`config.mk`:
```
export PLATFORM = asap7
export DESIGN_NAME = param_frame_rx
export DESIGN_NICKNAME = d
export VERILOG_FILES = /design/src/rtl/param_frame_rx.sv
export SDC_FILE = /design/constraint.sdc
export NUM_CORES = 1
export LEC_CHECK = 0
export ABC_AREA = 1
export BUFFER_PORTS_ARGS = -buffer_cell BUFx2_ASAP7_75t_R
export CAP_MARGIN = 25
export CORE_MARGIN = 2.5
export CORE_UTILIZATION = 61
export CORNER = TC
export DETAILED_ROUTE_END_ITERATION = 10
export MAX_ROUTING_LAYER = M5
export PLACE_DENSITY = 0.91
export SYNTH_ARGS = -nofsm -noshare
export SYNTH_HDL_FRONTEND = slang
export SYNTH_SLANG_ARGS = --single-unit
```
`constraint.sdc`:
```
# times in ps, capacitances in fF
create_clock -name clk -period 375 [get_ports clk]
set_clock_uncertainty 5 [all_clocks]
set_input_delay 75 -clock clk [delete_from_list [all_inputs] [get_ports clk]]
set_output_delay 75 -clock clk [all_outputs]
set_load 3 [all_outputs]
```
`src/rtl/param_frame_rx.sv`:
```
// param_frame_rx
//   Pin-level frame receiver feeding the eigen core. Nibbles strobed on
//   asynchronous MCU pins are synchronised and assembled into two signed
//   32-bit coefficients, with an 8-bit additive checksum over the first
//   16 nibbles. Validated coefficients are handed to the core together with
//   a single-cycle start pulse, held off while the core reports busy.
//
// Ports
//   clk, rst_n  : system clock, asynchronous active-low reset
//   pin_data    : nibble data (async pins)
//   pin_stb     : nibble strobe, each toggle is one nibble event (async pin)
//   pin_sof     : start-of-frame marker taken with the nibble event (async pin)
//   core_busy   : core busy, start is withheld while high
//   a0, a1      : last successfully delivered coefficients
//   start_calc  : one-cycle start pulse, a0/a1 valid in the same cycle
//   frame_err   : sticky error for the last frame, cleared by the next sof
//   rx_busy     : frame being received or pending delivery
module param_frame_rx #(
  parameter int unsigned SYNC_STAGES = 2,
  parameter int unsigned TIMEOUT     = 4096
) (
  input  logic        clk,
  input  logic        rst_n,
  input  logic [3:0]  pin_data,
  input  logic        pin_stb,
  input  logic        pin_sof,
  input  logic        core_busy,
  output logic [31:0] a0,
  output logic [31:0] a1,
  output logic        start_calc,
  output logic        frame_err,
  output logic        rx_busy
);

  localparam int unsigned TW = $clog2(TIMEOUT + 1);

  typedef enum logic [2:0] {IDLE, RECV, CHK, WAIT_CORE, FIRE} state_t;

  state_t                   state, state_n;

  logic [SYNC_STAGES*4-1:0] data_sync;
  logic [SYNC_STAGES-1:0]   stb_sync;
  logic [SYNC_STAGES-1:0]   sof_sync;
  logic                     stb_prev;

  logic [3:0]               nib;
  logic                     sof;
  logic                     evt;

  logic [63:0]              shadow;
  logic [7:0]               rx_chk;
  logic [7:0]               sum;
  logic [4:0]               cnt;
  logic [TW-1:0]            tcnt;

  logic                     restart;
  logic                     take;
  logic                     err_set;
  logic                     load;

  assign nib = data_sync[SYNC_STAGES*4-1 -: 4];
  assign sof = sof_sync[SYNC_STAGES-1];
  assign evt = stb_sync[SYNC_STAGES-1] ^ stb_prev;

  // All three pin groups share the same depth so data/sof line up with the
  // strobe edge that announces them.
  always_ff @(posedge clk or negedge rst_n) begin
    if (!rst_n) begin
      data_sync <= '0;
      stb_sync  <= '0;
      sof_sync  <= '0;
      stb_prev  <= 1'b0;
    end else begin
      data_sync <= {data_sync[SYNC_STAGES*4-5:0], pin_data};
      stb_sync  <= {stb_sync[SYNC_STAGES-2:0], pin_stb};
      sof_sync  <= {sof_sync[SYNC_STAGES-2:0], pin_sof};
      stb_prev  <= stb_sync[SYNC_STAGES-1];
    end
  end

  always_ff @(posedge clk or negedge rst_n) begin
    if (!rst_n) state <= IDLE;
    else        state <= state_n;
  end

  // cnt holds the number of nibbles already captured, so cnt==17 marks the
  // final checksum nibble arriving.
  always_comb begin
    state_n = state;
    restart = 1'b0;
    take    = 1'b0;
    err_set = 1'b0;
    load    = 1'b0;
    case (state)
      IDLE: begin
        if (evt && sof) begin
          restart = 1'b1;
          state_n = RECV;
        end
      end
      RECV: begin
        if (evt) begin
          if (sof) begin
            restart = 1'b1;
          end else begin
            take = 1'b1;
            if (cnt == 5'd17) state_n = CHK;
          end
        end else if (tcnt == TW'(TIMEOUT)) begin
          err_set = 1'b1;
          state_n = IDLE;
        end
      end
      CHK: begin
        if (rx_chk != sum) begin
          err_set = 1'b1;
          state_n = IDLE;
        end else if (!core_busy) begin
          load    = 1'b1;
          state_n = FIRE;
        end else begin
          state_n = WAIT_CORE;
        end
      end
      WAIT_CORE: begin
        // A new sof abandons the pending frame silently.
        if (evt && sof) begin
          restart = 1'b1;
          state_n = RECV;
        end else if (!core_busy) begin
          load    = 1'b1;
          state_n = FIRE;
        end
      end
      FIRE:    state_n = IDLE;
      default: state_n = IDLE;
    endcase
  end

  always_ff @(posedge clk or negedge rst_n) begin
    if (!rst_n) begin
      shadow    <= '0;
      rx_chk    <= '0;
      sum       <= '0;
      cnt       <= '0;
      tcnt      <= '0;
      a0        <= '0;
      a1        <= '0;
      frame_err <= 1'b0;
    end else begin
      if (restart) begin
        shadow <= {shadow[59:0], nib};
        sum    <= {4'b0, nib};
        cnt    <= 5'd1;
      end else if (take) begin
        if (cnt < 5'd16) begin
          shadow <= {shadow[59:0], nib};
          sum    <= sum + {4'b0, nib};
        end else begin
          rx_chk <= {rx_chk[3:0], nib};
        end
        cnt <= cnt + 5'd1;
      end

      if (evt)                                   tcnt <= '0;
      else if (state == RECV && tcnt != TW'(TIMEOUT)) tcnt <= tcnt + 1'b1;

      // Loading on the way into FIRE makes a0/a1 valid alongside start_calc.
      if (load) begin
        a0 <= shadow[63:32];
        a1 <= shadow[31:0];
      end

      if (err_set)      frame_err <= 1'b1;
      else if (restart) frame_err <= 1'b0;
    end
  end

  assign start_calc = (state == FIRE);
  assign rx_busy    = (state != IDLE);

endmodule
```
==> results_dict.tcl, run 1 <==
set metrics [dict create \
    status "completed" \
    m3WireLength_um 1155 \
    postCtsSetupBuffers 0 \
    hold_path_class "in2async" \
    drt-vias-per-instance 6.149 \
    clock_sinks 179 \
    peakVddDrop_uv 5333 \
    placed_cell_area_sq_um 144.4 \
    switching_share_pct 40.06 \
    wl_m2_um 766 \
    grt_max_degree 85 \
    cp.arrival_ps 423 \
    start_util_pct 62.32 \
    wl_m4_um 242 \
    fin_crit_sh_pct 96.83 \
    dr.pass1.iters 4 \
    r2r-start "state[2]" \
    clkPwrFrac_pct 24.6 \
    fin_hold_ws_ps 3.813 \
    combPwrFrac_pct 36.7 \
    cts_max_path_buffers 2 \
    fill_cells 960 \
    drv_cap 0 \
    grt_pass1_wl_um 3669 \
    dieArea_sq_um 382.0 \
    syn-cell-area_sq_um 129.1 \
    p_per_area_mw_per_mm2 12250 \
    r2r_setup_slack_ps 12 \
    place_ws_ps 30.73 \
    placed_cells 1264 \
    vias 8049 \
    critPathKind "reg2reg" \
    maxSlewViolCount 0 \
    hold_viol_final 0 \
    cp_data_required_time_ps 435 \
    io_buffers 75 \
    crit_path_frequent_cell "NOR2x1" \
    wl_um 2217 \
    ys_warn_count 1 \
    tritoncts "built" \
    max_freq_ghz 2.754 \
    switching_power_uw 743.0 \
    synth_cell_type_count 27 \
    core_sq_um 207.1 \
    grt_pass1_vias 7680 \
    finalCoreUtilization_pct 73.10 \
    numCtsBuffers 17 \
    synth_area_per_cell_sq_um 0.1395 \
    final_cells 1309 \
    leakagePower_nw 102.7 \
    path_clk_slew_ps 18 \
    die_w_um 19.55 \
    max_stage_delay_ps 75 \
    final.min_clock_period_ps 363.1 \
    fin_ws_ps 11.91 \
    place.gp.congestion 0.6196 \
    tightest_slew_ps 157.8 \
    intPower_mw 1.112 \
    h-tree-depth 4 \
    crit_fanout 84 \
    dp_hpwl_um 1566 \
    tns_ps 0 \
    grt-ovfl-total 0 \
    clkLatencyLatePin_ps 86 \
    reg2reg_depth 7 \
    seq_power_share_pct 38.8 \
    drive_above_1_share_pct 14.88 \
    drc_errors 0 \
    fin_area_sq_um 151.4 \
    die_h_um 19.55 \
    critPathCaptureType "flop" \
    startpoint_type "flop" \
    rsz0062_at_grt "false" \
    nNetsFinal 1200 \
    synthCells 925 \
    synth-seq-cells 179 \
    worstPathCellList "NAND2x1 -> NOR2x1 -> NAND3x1 -> OAI21x1 -> BUFx24 -> NOR2x1 -> AO21x1" \
    area_growth_pct 17.30 \
    total_power_mw 1.855 \
    grt_usage_pct 9.304 \
    setup_viol 0 \
    io_pins 76 \
    cts_root_buf "BUFx4" \
    crit_slowest_cell "DFFASRHQNx1" \
    max_slew_margin_pct 50.69 \
    seq_area_frac_synth_pct 52.58 \
    wire_per_inst_um 1.694 \
    r2r_end "shadow[31]" \
    antennaDiodeCount 0 \
    drt_iter0_markers 210 \
    num_rows 53 \
    ant_nets 0 \
]
==> how the worst max path moves through the flow <==
stage,startpoint,slack [ps],endpoint
final,state[2],12,shadow[31]
after global routing,state[2],12,shadow[36]
after CTS,stb_sync[1],29,a0[1]
after detailed placement,stb_sync[1],31,a1[27]
after global placement,stb_sync[1],40,a0[9]
after floorplan,state[2],59,sum[1]
==> registers in the layout, indices dropped and copies added, names as in the netlist, 3 cells and up <==
| signal | cells |
|---|---|
| a1 | 32 |
| state | 3 |
| sum | 8 |
| data_sync | 8 |
| rx_chk | 8 |
| tcnt | 13 |
| cnt | 5 |
| a0 | 32 |
| shadow | 64 |
==> worst max-delay path: cells and delay by family, from the launching register on <==
family,cells,cell delay (ps)
simple gates,4,124
flops,1,75
compound gates,2,52
buf+inv,1,41
==> cell usage in the layout (no fill, tap or decap), drive strengths merged, types with 14 or more instances in the layout <==
cell       Yosys  layout
AND3          14      14
OAI21         24      24
NOR2         101     101
DFFASRHQN    179     179
TIEHI          1     179
NAND2        237     237
INV          182     190
XOR2          17      17
BUF           32     119
AO21          83      83
==> repair_timing <==
item | in CTS | in global routing
endpoints found under the hold margin | 31 | 2
resized for setup | 0 | 0
hold buffers | 11 | 2
==> power by group through the flow <==
| stage | Combinational, mW | Clock (mW) | Sequential, mW |
|---|---|---|---|
| global route | 0.714 | 0.476 | 0.728 |
| detailed placement | 0.674 | 0 | 0.728 |
| CTS | 0.682 | 0.459 | 0.719 |
| floorplan | 0.575 | 0 | 0.714 |
| finish | 0.680 | 0.456 | 0.719 |
| global placement | 0.662 | 0 | 0.724 |
==> cell usage after synthesis (all sizes together) <==
cell / instances / area, sq um
OAI22: 2 / 0.2916
INV: 182 / 8.004
TIEHI: 1 / 0.04374
NAND2: 237 / 20.79
XOR2: 17 / 2.726
AND3: 14 / 1.225
OA21: 8 / 0.8165
XNOR2: 7 / 1.123
BUF: 32 / 2.901
AND2: 11 / 1.079
FA: 1 / 0.2041
DFFASRHQN: 179 / 67.86
AO221: 1 / 0.1458
AO21: 83 / 7.261
NOR3: 1 / 0.1604
OR3: 4 / 0.3499
NAND3: 4 / 0.6415
NOR2: 101 / 8.835
OAI21: 24 / 2.799
AOI21: 12 / 1.400
AND4: 4 / 0.4082
==> per-layer routing <==
metal / global-route usage, % / part of all wire [%] / up-vias
M7: - / 0 / -
M6: - / 0 / 0
M5: 1.721 / 2.3 / 0
M4: 2.455 / 11 / 52
M3: 15.00 / 52 / 457
M2: 15.54 / 35 / 4455
M1: - / - / 3085
==> kinds of logic (layout without fill, tap and decap cells) <==
| group | after synthesis | after routing | share of synthesized area (%) |
|---|---|---|---|
| other | 1 | 179 | 0.03389 |
| flip-flops | 179 | 179 | 52.58 |
| AO/OA/AOI/OAI | 130 | 130 | 9.851 |
| AND/OR/NAND/NOR | 376 | 376 | 25.95 |
| buffers and inverters | 214 | 314 | 8.450 |
| XOR/XNOR | 24 | 24 | 2.982 |
| adder cells (fa/ha/maj) | 1 | 1 | 0.1582 |
==> cell type report <==
cell class	count	area [sq um]	area share, %
Inverter	182	8.004	5.287
Clock buffer	19	3.645	2.408
Tap cell	106	3.091	2.042
Timing Repair Buffer	100	8.267	5.461
Multi-Input combinational cell	531	50.26	33.20
Sequential cell	179	67.86	44.82
Clock inverter	13	2.435	1.608
Tie cell	179	7.829	5.172
Power figures use the tool's default switching activity.
==> run 2: changes to the inputs <==
Settings changed: ABC_AREA 1 to unset, CORE_UTILIZATION 61 to 60, PLACE_DENSITY 0.91 to 0.9.
==> run 2 against run 1 <==
Against the previous run:
- count of clock-buffer cells in the layout is 2 higher
- synthesized cell count fell by 22%
- wire length fell by 6.2%
- final area down 7.6%
- maximum frequency up 4.6%
- die area fell by 5.4%
- largest power group unchanged
- highest routed layer unchanged
==> results_dict.tcl, run 2 <==
set metrics [dict create \
    status "completed" \
    wl_um 2079 \
    tightest_slew_ps 125.3 \
    worst-path-stages 3 \
    drt-vias-per-instance 6.514 \
    die_h_um 19.01 \
    critical_path_buf_inv_count 2 \
    startpoint_type "flop" \
    grt_pass1_wl_um 3435 \
    drv_cap 0 \
    cts_max_path_buffers 2 \
    drt_iter0_markers 167 \
    area_growth_pct 18.77 \
    io_pins 76 \
    numCtsBuffers 17 \
    crit_start "state[0]" \
    die_w_um 19.01 \
    synthTopCellsByArea "DFFASRHQNx1 (58%), AOI21x1 (13%), AND2x2 (10%)" \
    fin_crit_sh_pct 92.60 \
    seq_power_share_pct 44.4 \
    drive_above_1_share_pct 31.87 \
    final.min_clock_period_ps 347.2 \
    crit_slowest_cell "DFFASRHQNx1" \
    top_register "shadow" \
    antennaDiodeCount 0 \
    tritoncts "built" \
    leakagePower_nw 103.9 \
    cp.arrival_ps 267 \
    setup_viol 0 \
    switching_share_pct 36.47 \
    cp_data_required_time_ps 295 \
    synth-seq-cells 179 \
    rsz0062_at_grt "false" \
    grt_max_degree 56 \
    synth-main-ff-cell "DFFASRHQNx1" \
    async_reset_ff_share_pct 100.0 \
    grt_pass1_vias 6867 \
    h-tree-depth 4 \
    r2r-start "state[2]" \
    synth_common_cells "DFFASRHQNx1 (179), AND2x2 (136), AOI21x1 (132), INVx1 (89), BUFx2 (37)" \
    largest_register_ffs 64 \
    synthCells 725 \
    wl_m4_um 198 \
    top_regs "shadow x64, a0 x32, a1 x32" \
    synth_cell_type_count 33 \
    critPathCaptureType "output pin" \
    place.gp.congestion 0.6306 \
    tns_ps 0 \
    clkPwrFrac_pct 21.4 \
    synth_area_per_cell_sq_um 0.1624 \
    final_cell_mix "DFFASRHQNx1 (179), TIEHIx1 (179), AND2x2 (136)" \
    wire_per_inst_um 1.880 \
    switching_power_uw 778.1 \
    m3WireLength_um 1123 \
    crit_end "rx_busy" \
    peakVddDrop_uv 4861 \
    seq_area_frac_synth_pct 57.63 \
    cts_root_buf "BUFx4" \
    max_stage_delay_ps 96 \
    path_clk_slew_ps 17 \
    hold_path_class "in2async" \
    p_per_area_mw_per_mm2 15260 \
    crit_family "flip-flops" \
    postCtsResizedCells 0 \
    synth.most_common_cell "DFFASRHQNx1" \
    start_util_pct 61.38 \
    max_slew_margin_pct 60.85 \
    crit_fanout 12 \
    r2r_end "shadow[17]" \
    nNetsFinal 1001 \
    hold_viol_final 0 \
    ys_warn_count 1 \
    dp_hpwl_um 1466 \
    intPower_mw 1.355 \
    vias 7205 \
    ant_nets 0 \
    dieArea_sq_um 361.3 \
    dr.pass1.iters 4 \
    yosys.area.top_type "DFFASRHQNx1" \
    wl_m2_um 705 \
    fill_cells 850 \
    io_buffers 75 \
    maxSlewViolCount 0 \
    critPathKind "reg2out" \
    combPwrFrac_pct 34.2 \
    clock_sinks 179 \
    max_freq_ghz 2.880 \
    drc_errors 0 \
    reg2reg_depth 6 \
    grt-ovfl-total 0 \
    r2r_setup_slack_ps 29 \
    grt_usage_pct 9.292 \
    clkLatencyLatePin_ps 88 \
    fin_area_sq_um 139.9 \
    worstPathCellList "INVx1 -> OR2x2 -> BUFx2" \
    core_sq_um 191.8 \
    num_rows 51 \
    synth.top_cell.area_share_pct 57.63 \
    syn-cell-area_sq_um 117.7 \
    placed_cell_area_sq_um 133.2 \
]
[run 2: changes by cell type after synthesis, moves of 6 or more]
cell / delta
NAND2x1: -212
AND2x2: +127
AOI21x1: +120
NOR2x1: -93
INVx1: -90
AO21x1: -74
BUFx2: +18
XOR2x2: -16
OAI21x1: -15
OR2x2: +11
AND3x1: +7
OR3x1: +7
BUFx6f: -6
[run 2: power by group through the flow]
stage | logic, mW | clock network (mW) | registers [mW]
2_1_floorplan | 0.605 | 0 | 0.929
3_3_place_gp | 0.717 | 0 | 0.955
3_5_place_dp | 0.729 | 0 | 0.959
4_1_cts | 0.736 | 0.461 | 0.946
5_1_grt | 0.770 | 0.478 | 0.958
6_report | 0.730 | 0.457 | 0.946
[run 2: cell type report]
type	count	area, sq um	share of cell area, %
clock buffers	21	4.024	2.877
clock inverters	11	1.720	1.230
inverters	89	3.922	2.804
multi-input cells	417	43.08	30.81
flip-flops and latches	179	67.86	48.52
well taps	102	2.974	2.127
tie cells	179	7.829	5.598
repair buffers	108	8.442	6.036
[run 2: worst min-delay path by stage]
stage	to	slack, ps	cells after the start
finish	a1[29]	10	2
global route	a0[11]	7	2
CTS	a1[29]	10	2
detailed placement	data_sync[6]	42	1
global placement	data_sync[6]	42	1
floorplan	data_sync[4]	42	1
[run 2: cells by family (layout without fill, tap and decap cells)]
kind of cell             after synthesis  count (layout)  share of synthesized area [%]
XOR/XNOR                              14              14                          1.919
other                                  1             179                        0.03715
AO/OA/AOI/OAI                        167             167                          16.46
buffers and inverters                128             229                          5.745
AND/OR/NAND/NOR                      231             231                          17.60
flip-flops                           179             179                          57.63
adder cells (fa/ha/maj)                5               5                         0.6191
[run 2: metrics by stage]
stage | setup WS, ps | instances | power [mW] | hold WS [ps] | utilization, %
3_3_place_gp | 42.29 | 1061 | 1.672 | 41.66 | 69.41
5_1_grt | 16.42 | 1106 | 2.206 | 6.681 | 72.90
3_5_place_dp | 32.10 | 1061 | 1.688 | 41.97 | 69.41
6_report | 27.76 | 1106 | 2.134 | 10.02 | 72.90
4_1_cts | 29.80 | 1106 | 2.143 | 10.00 | 72.90
2_1_floorplan | 35.42 | 903 | 1.534 | 41.63 | -
[run 2: layer usage]
metal / up-vias / share of wire, % / GRT usage (%)
M1: 2662 / - / -
M2: 4048 / 34 / 15.32
M3: 424 / 54 / 15.41
M4: 71 / 9.5 / 2.162
M5: 0 / 2.5 / 1.659
M6: 0 / 0 / -
M7: - / 0 / -
[run 2: repair_timing]
item | in CTS | in global routing
endpoints found under the hold margin | 30 | 0
hold buffers | 13 | 0
setup buffers | 0 | 0
endpoints found under the setup margin | 0 | 0
